### src/rtl/fifo_read_ctrl.sv
// Read-side controller for the dual-port FIFO memory: read pointer, occupancy
// tracking from writer strobes, and a registered valid/ready output stage.
module fifo_read_ctrl #(
  parameter int DW = 4,
  parameter int AW = 3
) (
  input  logic          clk,
  input  logic          rst,
  input  logic          clr,
  input  logic          we_dual,
  input  logic [DW-1:0] dout_dual,
  output logic [AW-1:0] addr_rd,
  output logic [DW-1:0] out_data,
  output logic          out_valid,
  input  logic          out_ready,
  output logic [AW:0]   count,
  output logic          dual_empty,
  output logic          dual_full,
  output logic          overflow
);

  localparam logic [AW:0] DEPTH = (AW+1)'(2**AW);

  logic          wr_acc;
  logic          fetch;
  logic [AW:0]   count_next;

  always_comb begin
    dual_empty = (count == '0);
    dual_full  = (count == DEPTH);
    wr_acc     = we_dual & ~dual_full;
    // A word written this cycle is not yet fetchable: fetch only sees registered count.
    fetch      = ~dual_empty & (~out_valid | out_ready);
    count_next = count + {{AW{1'b0}}, wr_acc} - {{AW{1'b0}}, fetch};
  end

  always_ff @(posedge clk or negedge rst) begin
    if (!rst) begin
      addr_rd   <= '0;
      count     <= '0;
      out_valid <= 1'b0;
      out_data  <= '0;
      overflow  <= 1'b0;
    end else if (clr) begin
      addr_rd   <= '0;
      count     <= '0;
      out_valid <= 1'b0;
      out_data  <= '0;
      overflow  <= 1'b0;
    end else begin
      count <= count_next;
      if (we_dual && dual_full)
        overflow <= 1'b1;
      if (fetch) begin
        out_data  <= dout_dual;
        out_valid <= 1'b1;
        addr_rd   <= addr_rd + 1'b1;
      end else if (out_valid && out_ready) begin
        out_valid <= 1'b0;
      end
    end
  end

endmodule

### config.mk
export PLATFORM = ihp-sg13g2
export DESIGN_NAME = fifo_read_ctrl
export DESIGN_NICKNAME = d
export VERILOG_FILES = /design/src/rtl/fifo_read_ctrl.sv
export SDC_FILE = /design/constraint.sdc
export NUM_CORES = 1
export LEC_CHECK = 0
export BUFFER_PORTS_ARGS = -buffer_cell sg13g2_buf_2
export CAP_MARGIN = 10
export CORE_AREA = 22 22 85 88
export DETAILED_ROUTE_END_ITERATION = 16
export DIE_AREA = 0 0 107 110
export SETUP_SLACK_MARGIN = 0.02
export SYNTH_ARGS = -nofsm -noshare
export SYNTH_HDL_FRONTEND = slang
export SYNTH_SLANG_ARGS = --single-unit
### constraint.sdc
create_clock -name clk -period 1.3 [get_ports clk]
set_input_delay 0.13 -clock clk [delete_from_list [all_inputs] [get_ports clk]]
set_output_delay 0.13 -clock clk [all_outputs]
set_load 0.02 [all_outputs]
* After elaboration in Yosys (flattened, before gate mapping)
Index checks and enable logic that the tools add are counted.
** Word-level totals
- Logic and storage cells :: 31
- Flip-flop bits (word level) :: 13
** Cells by class
- Muxes and demuxes :: 10
- Eq/ne operators :: 1
- Reductions and logical operators :: 6
- Bitwise operators :: 6
- $add $sub $neg :: 3
** Operators by type and width (number)
- two-way mux 4 bit :: 3
- two-way mux 3 bit :: 2
- two-way mux 1 bit :: 5
- adder 4 x 1 -> 4 bit :: 1
- == test 4 bit (second input constant) :: 1
- zero test 4 bit :: 1
- nonzero test 2 bit :: 2
- subtractor 4 x 1 -> 4 bit :: 1
- adder 3 x 1 -> 3 bit (second input constant) :: 1
- NOT 1 bit :: 3
- nonzero test 3 bit :: 1
- bitwise AND 1 bit :: 2
- logical AND 1 bit :: 2
- OR 1 bit :: 1

* Logic depth before layout (Yosys ltp)
Gate-level depths: netlist of the first run.
- Depth in word-level cells :: 6
- Mapped depth :: 5
- Gate-level depth less buffers :: 4

* Least setup slack after synthesis of the first run
Ideal clock, no wire load.
- Path kind :: reg-to-reg
- From :: register count[1]
- To :: register count[0]
- Path slack :: 0.192 ns
- Library setup time :: 0.124 ns
- Data arrival time :: 0.984 ns
- Required time :: 1.176 ns
- Stages on the path, launching flop included :: 5
- Cells stage by stage :: dfrbpq_1 -> nor4_2 -> nor2_2 -> or3_1 -> a21oi_2
** RTL lines
- start, declared :: line 16 : output logic [AW:0] count,
- start signal, assigned :: line 51 : count <= count_next;
- zero test 4 bit :: line 29 : dual_empty = (count == '0);
- named net dual_empty :: line 17 : output logic dual_empty,
- NOT 1 bit :: line 33 : fetch = ~dual_empty & (~out_valid | out_ready);
- bitwise AND 1 bit :: line 33
- subtractor 4 x 1 -> 4 bit :: line 34 : count_next = count + {{AW{1'b0}}, wr_acc} - {{AW{1'b0}}, fetch};
- two-way mux 4 bit :: line 44 : end else if (clr) begin
The timed path passes the listed nets, and every way through them passes these cells.
A chain may end at the register's enable or synchronous reset.

* Final worst setup path of the first run
- From :: register count[2]
- To :: register count[0]
** Between the ends
- Longest elaborated chain between the ends :: 6
** RTL lines
- == test 4 bit :: line 30 : dual_full = (count == DEPTH);
- NOT 1 bit :: line 31 : wr_acc = we_dual & ~dual_full;
- bitwise AND 1 bit :: line 31
- adder 4 x 1 -> 4 bit :: line 34
- subtractor 4 x 1 -> 4 bit * :: line 34
- two-way mux 4 bit * :: line 44
Every way passes the cells marked *; elsewhere a longest branch is shown, timed or not.

==> results of run 1 <==
power groups by stage:
stage          sequential (mW)  clock, mW  combinational (mW)
4_1_cts                  0.723      0.130               0.447
3_3_place_gp             0.735          0               0.442
5_1_grt                  0.729      0.141               0.489
6_report                 0.723      0.124               0.441
2_1_floorplan            0.777          0               0.246
3_5_place_dp             0.735          0               0.446
worst max-delay path by stage:
stage                        start  endpoint  slack [ps]  cells past startpoint
after global placement    count[2]  count[0]         250                      4
after global routing      count[1]  count[0]         140                      4
final                     count[2]  count[0]         220                      4
after floorplan           count[1]  count[0]         190                      4
after CTS                 count[1]  count[0]         220                      4
after detailed placement  count[1]  count[0]         250                      4
cell usage in the layout (no fill, tap or decap):
cell      count
o21ai_1       3
a21oi_2       1
or4_1         1
buf_1         4
or2_2         1
nor2_1        8
or2_1         1
xnor2_1       4
nand4_1       1
and2_1        1
nor2_2        1
dfrbpq_1     13
nand2_1      10
nor4_1        1
buf_2        26
or3_1         1
inv_1         3
nor2b_1       3
nor3_1        3
a221oi_1      2
a21oi_1       8
nor4_2        1
and3_1        3
per-stage QoR:
stage	instance area [µm²]	hold slack, ps	total power, mW
after floorplan	1199	185.8	1.022
after global placement	1421	272.2	1.177
after detailed placement	1421	277.3	1.181
after CTS	1453	116.5	1.300
after global routing	1453	118.1	1.359
final	1453	123.4	1.288
kinds of logic (layout without fill, tap and decap cells):
| kind of cell | after synthesis | after routing |
|---|---|---|
| simple gates | 36 | 36 |
| flops | 13 | 13 |
| compound gates | 14 | 14 |
| buf+inv | 4 | 33 |
| xor+xnor | 4 | 4 |
critical path, stage by stage, from the launching register on:
cell	delay (ps)
dfrbpq_1	260
nor4_2	280
nor2_2	170
or3_1	190
a21oi_2	60
registers in the layout (all words and copies together) (netlist names):
signal,flops
count,4
out_data,4
addr_rd,3
out_valid,1
overflow,1
final cells by class:
cell class              instances  area share
clock buffers                   3     0.01873
clock inverters                 1    0.003745
inverters                       2    0.007491
multi-input cells              54      0.3683
flip-flops and latches         13      0.4382
repair buffers                 27      0.1635
layer usage:
layer | vias to the layer above | routed length [µm] | part of all wire | track usage
Metal1 | 315 | - | - | -
Metal2 | 230 | 1274 | 0.52 | 0.07149
Metal3 | 15 | 1083 | 0.45 | 0.04459
Metal4 | 5 | 59 | 0.024 | 0
Metal5 | - | 12 | 0.0049 | 0
==> results_dict.tcl, run 1 <==
set metrics [dict create \
    synth_ff_type "dfrbpq_1" \
    grt.total_usage 0.02830 \
    power_frac_comb 0.342 \
    vias 565 \
    peakVddDrop_v 0.002110 \
    cts-root-buf "buf_2" \
    clkSinkCount 13 \
    cts_setup_buffers 0 \
    min_path_type "primary input to register" \
    tightest_slew_ps 306.5 \
    die_h_um 110 \
    synthDistinctLibCells 23 \
    antenna_found_initial 0 \
    postRouteAntennaNets 0 \
    slew_violations 0 \
    synth.most_common_cell "dfrbpq_1" \
    dp_hpwl_um 1946 \
    finalCritPeriodShare 0.8276 \
    relSlewSlack 0.8778 \
    drive_gt1_frac 0.3000 \
    wl_per_cell_um 24.30 \
    die_area_um2 11770 \
    clk_latency_ps 160 \
    path_class "register to register" \
    run_status "complete, no violations" \
    power_frac_seq 0.561 \
    nWellTaps 0 \
    die_x_um 107 \
    portBuffers 23 \
    p_int_mw 0.9049 \
    hold_buffers 0 \
    fillCellCount 267 \
    seqCellArea_um2 636.9 \
    p_sw_frac 0.2972 \
    syn_to_final_growth_pct 21.18 \
    synth-simple-area-share 0.2784 \
    final_util 0.3597 \
    hold_violations 0 \
    num_antenna_cells 0 \
    synth_top_cells_by_count "dfrbpq_1 (13), nand2_1 (10), a21oi_1 (8), nor2_1 (8), xnor2_1 (4)" \
    overflow 0 \
    setup_viol 0 \
    core_area_um2 4041 \
    yosys.area.top_type "dfrbpq_1" \
    placedCellCount 96 \
    finalNonFillerCells 100 \
    start_kind "register" \
    via_per_inst 5.650 \
    maxCapViolCount 0 \
    drc 0 \
    critical_path_arrival_ps 1120 \
    synth-seq-area-share 0.5310 \
    cts-buffers-inserted 3 \
    grt_pass1_wl_um 3686 \
    drtIter0Drc 39 \
    clock_path_buffers 2 \
    rsz0062_at_grt "no" \
    io-pin-count 24 \
    synth_seq_cells 13 \
    finalWorstSetupSlack_ps 224.1 \
    reg2reg_depth 4 \
    nets 110 \
    cp-end-kind "register" \
    max_freq_mhz 929.5 \
    p_leak_nw 166.5 \
    finalSetupTns_ps 0 \
    syn_nets 80 \
    crit_required_ps 1350 \
    syn_inst 71 \
    hold_depth 3 \
    clock_skew_ps 1.154 \
    p_per_area_nw_per_um2 886.1 \
    firstDrtPassIters 4 \
    crit_fanout 8 \
    muxShareOfSynthArea 0 \
    drv_fanout 0 \
    p_switching_mw 0.3828 \
    htreeDepth 1 \
    min_to "out_data[2]" \
    multi_input_area_um2 535.2 \
    dpl_worst_slack_ps 249.7 \
    rows 17 \
    place_congestion 0.4787 \
    r2r-end "count[0]" \
    mappedNetlistArea_um2 1199 \
    r2r-start "count[2]" \
    synthXorXnorAreaFrac 0.04841 \
    yosysWarnings 1 \
    cts_resized 0 \
    avgSynthCellArea_um2 16.89 \
    pwr-share-clk 0.096 \
    ff2ff_setup_slack_ps 220 \
    grt_max_degree 9 \
    cts_tree "built" \
    drt_wl_total_um 2430 \
    min-delay-start "dout_dual[2]" \
    grt_pass1_vias 565 \
    period_needed_ps 1076 \
    initial_utilization 0.2968 \
    yosys.area.top_type_share 0.5310 \
    synth_comb_area_leader "simple AND/OR/NAND/NOR gates" \
    clk_pin_slew_ps 70 \
    synth_area_leaders "dfrbpq_1 (53%), a21oi_1 (6.1%), nand2_1 (6.1%)" \
    synth_compound_area_frac 0.1195 \
]
Note: power is estimated with default switching activity, not from simulation.
==> run 2: changes to the inputs <==
--- a/config.mk
+++ b/config.mk
@@ -5,6 +5,7 @@
 export SDC_FILE = /design/constraint.sdc
 export NUM_CORES = 1
 export LEC_CHECK = 0
+export ABC_AREA = 1
 export BUFFER_PORTS_ARGS = -buffer_cell sg13g2_buf_2
 export CAP_MARGIN = 10
 export CORE_AREA = 22 22 85 88
==> constraint.sdc (replaced) <==
create_clock -name clk -period 1.1 [get_ports clk]
set_input_delay 0.11 -clock clk [delete_from_list [all_inputs] [get_ports clk]]
set_output_delay 0.11 -clock clk [all_outputs]
set_load 0.02 [all_outputs]
==> run 2 against run 1 <==
  * Final cell count up 15%
  * Power grew 54%
  * Non-clock buffer count up 5
  * Utilization rose by 1.4 points
  * Clock skew barely moved
  * Clock power increased by 27%
  * Die area stayed put
  * Sequential power grew 30%
  * Worst setup slack worse by 190 ps
  * Critical path type unchanged
  * Critical endpoint is now count[3]
==> results_dict.tcl, run 2 <==
set metrics [dict create \
    finalCritPeriodShare 0.9693 \
    synth-seq-area-share 0.5302 \
    via_per_inst 5.139 \
    slew_violations 0 \
    rsz0062_at_grt "yes" \
    io-pin-count 24 \
    syn_nets 88 \
    max_freq_mhz 937.9 \
    vias 591 \
    p_per_area_nw_per_um2 1315 \
    grt_pass1_wl_um 3837 \
    die_h_um 110 \
    mostFrequentLayoutCells "buf_2 (26), nand2_1 (14), dfrbpq_1 (12), inv_1 (11), buf_1 (9)" \
    crit_fanout 4 \
    dp_hpwl_um 2024 \
    run_status "complete, no violations" \
    yosys.area.top_type_share 0.5302 \
    min_path_type "primary input to register" \
    final_util 0.3736 \
    largest_registers "count x4, out_data x4, addr_rd x3" \
    period_needed_ps 1066 \
    grt_max_degree 9 \
    synth_seq_cells 13 \
    hold_buffers 0 \
    syn_inst 79 \
    tightest_slew_ps 229.8 \
    drt_wl_total_um 2580 \
    wl_per_cell_um 22.43 \
    peakVddDrop_v 0.007400 \
    drtIter0Drc 24 \
    initial_utilization 0.2973 \
    clock_path_buffers 2 \
    setup_viol 0 \
    holdWs_ps 86.25 \
    overflow 0 \
    drc 0 \
    synth.most_common_cell "nand2_1" \
    clkSinkCount 13 \
    worst_path_most_repeated_cell "nand3_1" \
    clock_skew_ps 0.9924 \
    core_area_um2 4041 \
    firstDrtPassIters 4 \
    clk_latency_ps 180 \
    place_congestion 0.4985 \
    hold_violations 0 \
    synth_ff_type "dfrbpq_1" \
    synthDistinctLibCells 17 \
    num_antenna_cells 0 \
    htreeDepth 1 \
    yosys.area.top_type "dfrbpq_1" \
    path_class "register to register" \
    p_leak_nw 163.0 \
    cpPeakStageDelay_ps 220 \
    die_x_um 107 \
    antenna_found_initial 0 \
    grt.total_usage 0.03100 \
    cts_tree "built" \
    die_area_um2 11770 \
    start_kind "register" \
    final_common_cell "buf_2" \
    cts_resized 0 \
    syn_to_final_growth_pct 25.68 \
    cts-root-buf "buf_2" \
    portBuffers 23 \
    total_power_mw 1.985 \
    yosysWarnings 1 \
    avgSynthCellArea_um2 15.20 \
    maxCapViolCount 0 \
    grt_pass1_vias 603 \
    drive_gt1_frac 0.3130 \
    synth_top_cells_by_count "nand2_1 (14), dfrbpq_1 (13), inv_1 (10), o21ai_1 (7), nor2_1 (6)" \
    nWellTaps 0 \
    cts-buffers-inserted 3 \
    nets 125 \
    mappedNetlistArea_um2 1201 \
    crit_chain "nor2_2, nand3_1, nand2_2, xnor2_1, nor2_2, nand3_1, nand3_1, nand2_1, nor2b_1" \
    crit_required_ps 1160 \
    cp_slowest_cell "dfrbpq_2" \
    cp-end-kind "register" \
    rows 17 \
    postRouteAntennaNets 0 \
    relSlewSlack 0.9084 \
    drv_fanout 0 \
    synth_area_leaders "dfrbpq_1 (53%), nand2_1 (8.5%), o21ai_1 (5.3%)" \
    clk_pin_slew_ps 80 \
    critical_path_arrival_ps 1130 \
]
[run 2: final timing paths]
kind / slack [ps] / end / cells past startpoint / startpoint
max in group asynchronous: 640 / out_data[0] / 2 / rst
setup reg to reg: 30 / count[3] / 9 / count[2]
hold / removal: 90 / out_data[3] / 3 / dout_dual[3]
setup / recovery: 30 / count[3] / 9 / count[2]
hold reg to reg: 300 / overflow / 2 / overflow
min in group asynchronous: 160 / count[0] / 1 / rst
[run 2: cell families after synthesis]
family / count (synthesis) / share of synthesized area
simple gates: 40 / 0.2870
compound gates: 11 / 0.08308
flops: 13 / 0.5302
buf+inv: 11 / 0.05136
xor+xnor: 4 / 0.04834
[run 2: metal layers]
layer | track usage | vias up | wire (µm)
Metal5 | 0 | - | 0
Metal4 | 0 | 0 | 36
Metal1 | - | 329 | -
Metal2 | 0.07598 | 252 | 1421
Metal3 | 0.05064 | 10 | 1122
[run 2: where the power goes]
part           switching (mW)  internal (mW)
Clock                   0.100         0.0577
Combinational           0.516          0.373
Sequential             0.0732          0.865
Total                   0.690           1.29
[run 2: cell type report]
class,count,area [µm²]
clock buffer,3,27.22
clock inverter,1,5.443
fill,272,2531
inverter,11,61.69
multi-input combinational,55,502.6
sequential,13,638.7
timing repair buffer,32,274.0
[run 2: worst max-delay path: cells and delay by family (launching register included)]
kind          cells  cell delay [ps]
flops             1              220
simple gates      8              640
xor+xnor          1               90
[run 2: timing repair]
item	4_1_cts	5_1_grt
setup buffers	2	5
endpoints found under the setup margin	1	3
hold endpoints to repair	0	0
pin swaps	1	1
[run 2: metrics by stage]
step	area [µm²]	TNS (ps)	std cells	setup WS [ps]
global route	1510	-142.8	115	-73.06
detailed placement	1426	0	104	13.03
floorplan	1203	0	79	24.38
CTS	1473	0	110	20.67
finish	1510	0	115	33.74
global placement	1426	0	104	45.40
==> run 3: changes to the inputs <==
--- a/config.mk
+++ b/config.mk
@@ -5,12 +5,13 @@
 export SDC_FILE = /design/constraint.sdc
 export NUM_CORES = 1
 export LEC_CHECK = 0
-export ABC_AREA = 1
+export ABC_AREA = 0
 export BUFFER_PORTS_ARGS = -buffer_cell sg13g2_buf_2
 export CAP_MARGIN = 10
 export CORE_AREA = 22 22 85 88
 export DETAILED_ROUTE_END_ITERATION = 16
 export DIE_AREA = 0 0 107 110
+export GPL_TIMING_DRIVEN = 0
 export SETUP_SLACK_MARGIN = 0.02
 export SYNTH_ARGS = -nofsm -noshare
 export SYNTH_HDL_FRONTEND = slang
==> run 3 against run 2 <==
  * Sequential power is 8.5% lower
  * Clock power shrank 4%
  * Routed wire length fell by 1.5%
  * Clock-buffer cell count stayed put
  * Power decreased by 22%
  * Sequential cell count unchanged
  * Global-route usage hardly changed
  * First-iteration DRC count rose by 50%
  * Final cell count shrank 9.6%
  * Utilization shrank 0.45 points
  * Cell area down 1.2%
  * Worst setup slack better by 50 ps
==> results_dict.tcl, run 3 (synthesized netlist as in run 1, its figures left out) <==
set metrics [dict create \
    overflow 0 \
    cp_slowest_cell "dfrbpq_2" \
    num_antenna_cells 0 \
    seqCellArea_um2 642.3 \
    critical_path_arrival_ps 910 \
    grt_pass1_vias 639 \
    wl_per_cell_um 24.43 \
    multi_input_area_um2 535.2 \
    slew_violations 0 \
    cts_tree "built" \
    finalCritPeriodShare 0.9237 \
    period_needed_ps 1016 \
    largest_registers "count x4, out_data x4, addr_rd x3" \
    drive_gt1_frac 0.3365 \
    die_area_um2 11770 \
    nets 114 \
    metal2Wirelength_um 1390 \
    grt.total_usage 0.03127 \
    maxCapViolCount 0 \
    peakVddDrop_v 0.005579 \
    antenna_found_initial 0 \
    place_congestion 0.4763 \
    wl_metal3_um 1126 \
    placedCellCount 98 \
    htreeDepth 1 \
    clock_skew_ps 3.356 \
    cts-root-buf "buf_2" \
    total_power_mw 1.556 \
    cp-end-kind "output pin" \
    vias 591 \
    pwr-share-clk 0.098 \
    via_per_inst 5.683 \
    p_leak_nw 163.8 \
    drc 0 \
    p_int_mw 1.090 \
    setup_viol 0 \
    final_common_cell "buf_2" \
    grt_pass1_wl_um 4010 \
    run_status "complete, no violations" \
    crit_chain "nor4_2, buf_1, buf_2" \
    postRouteAntennaNets 0 \
    final_util 0.3691 \
    portBuffers 23 \
    clkSinkCount 13 \
    fillCellCount 271 \
    p_switching_mw 0.4666 \
    clock_path_buffers 2 \
    crit_required_ps 990 \
    min_path_type "primary input to register" \
    start_kind "register" \
    core_area_um2 4041 \
    path_class "register to output pin" \
    rows 17 \
    firstDrtPassIters 4 \
    die_h_um 110 \
    holdWs_ps 66.80 \
    power_frac_comb 0.351 \
    finalSetupTns_ps 0 \
    hold_violations 0 \
    crit_fanout 8 \
    tightest_slew_ps 218.6 \
    io-pin-count 24 \
    p_sw_frac 0.2998 \
    dp_hpwl_um 2056 \
    drv_fanout 0 \
    hold_buffers 0 \
    mostFrequentLayoutCells "buf_2 (28), nand2_1 (10), dfrbpq_1 (10), nor2_1 (8), a21oi_1 (8)" \
    die_x_um 107 \
    drt_wl_total_um 2541 \
    p_per_area_nw_per_um2 1044 \
    syn_to_final_growth_pct 24.36 \
    relSlewSlack 0.9128 \
    power_frac_seq 0.551 \
    grt_max_degree 9 \
    initial_utilization 0.2968 \
    finalNonFillerCells 104 \
    cpPeakStageDelay_ps 250 \
    max_freq_mhz 984.1 \
    cts-buffers-inserted 3 \
    clk_latency_ps 170 \
    drtIter0Drc 36 \
    wl_metal4_um 24 \
    clk_pin_slew_ps 70 \
    nWellTaps 0 \
]
-- run 3: cell type report --
| cell class | instances | share of cell area |
|---|---|---|
| Buffer | 2 | 0.01095 |
| Clock buffer | 3 | 0.01825 |
| Multi-Input combinational cell | 54 | 0.3589 |
| Sequential cell | 13 | 0.4307 |
| Clock inverter | 1 | 0.003650 |
| Timing Repair Buffer | 29 | 0.1703 |
| Inverter | 2 | 0.007299 |
-- run 3: path summary, 6_finish.rpt --
kind                           from         end  slack, ps  cells after the start
max                        count[0]  dual_empty         80                      3
min                             clr    count[1]         70                      2
max reg2reg                count[0]    count[0]        110                      4
min reg2reg                overflow    overflow        300                      2
max in group asynchronous       rst    count[2]        720                      2
min in group asynchronous       rst    count[3]        280                      2
-- run 3: stage by stage --
step	instance area (µm²)	worst slack [ps]
3_3_place_gp	1413	114.0
5_1_grt	1491	-13.66
3_5_place_dp	1442	71.46
6_report	1491	83.89
4_1_cts	1475	49.72
2_1_floorplan	1205	45.13
-- run 3: worst max-delay path, delay by kind of cell (launching register included) --
kind	cells	cell delay (ps)
and+or+nand+nor	1	240
buffers and inverters	2	240
DFF	1	250
-- run 3: power by group through the flow --
stage / registers (mW) / logic [mW] / clock network, mW
final: 0.858 / 0.546 / 0.152
after global routing: 0.866 / 0.611 / 0.179
after CTS: 0.858 / 0.530 / 0.159
after detailed placement: 0.873 / 0.528 / 0
after global placement: 0.870 / 0.510 / 0
after floorplan: 0.922 / 0.286 / 0
-- run 3: timing repair --
| action | CTS | global route |
|---|---|---|
| endpoints found under the hold margin | 0 | 0 |
| gates resized for setup | 0 | 1 |
| endpoints found under the setup margin | 0 | 6 |
| setup buffers | 0 | 2 |
-- run 3: routing by layer --
layer	vias up	global-route usage	part of all wire
Metal1	324	-	-
Metal2	261	0.08456	0.55
Metal3	6	0.04490	0.44
Metal4	0	0	0.0094
Metal5	-	0	0
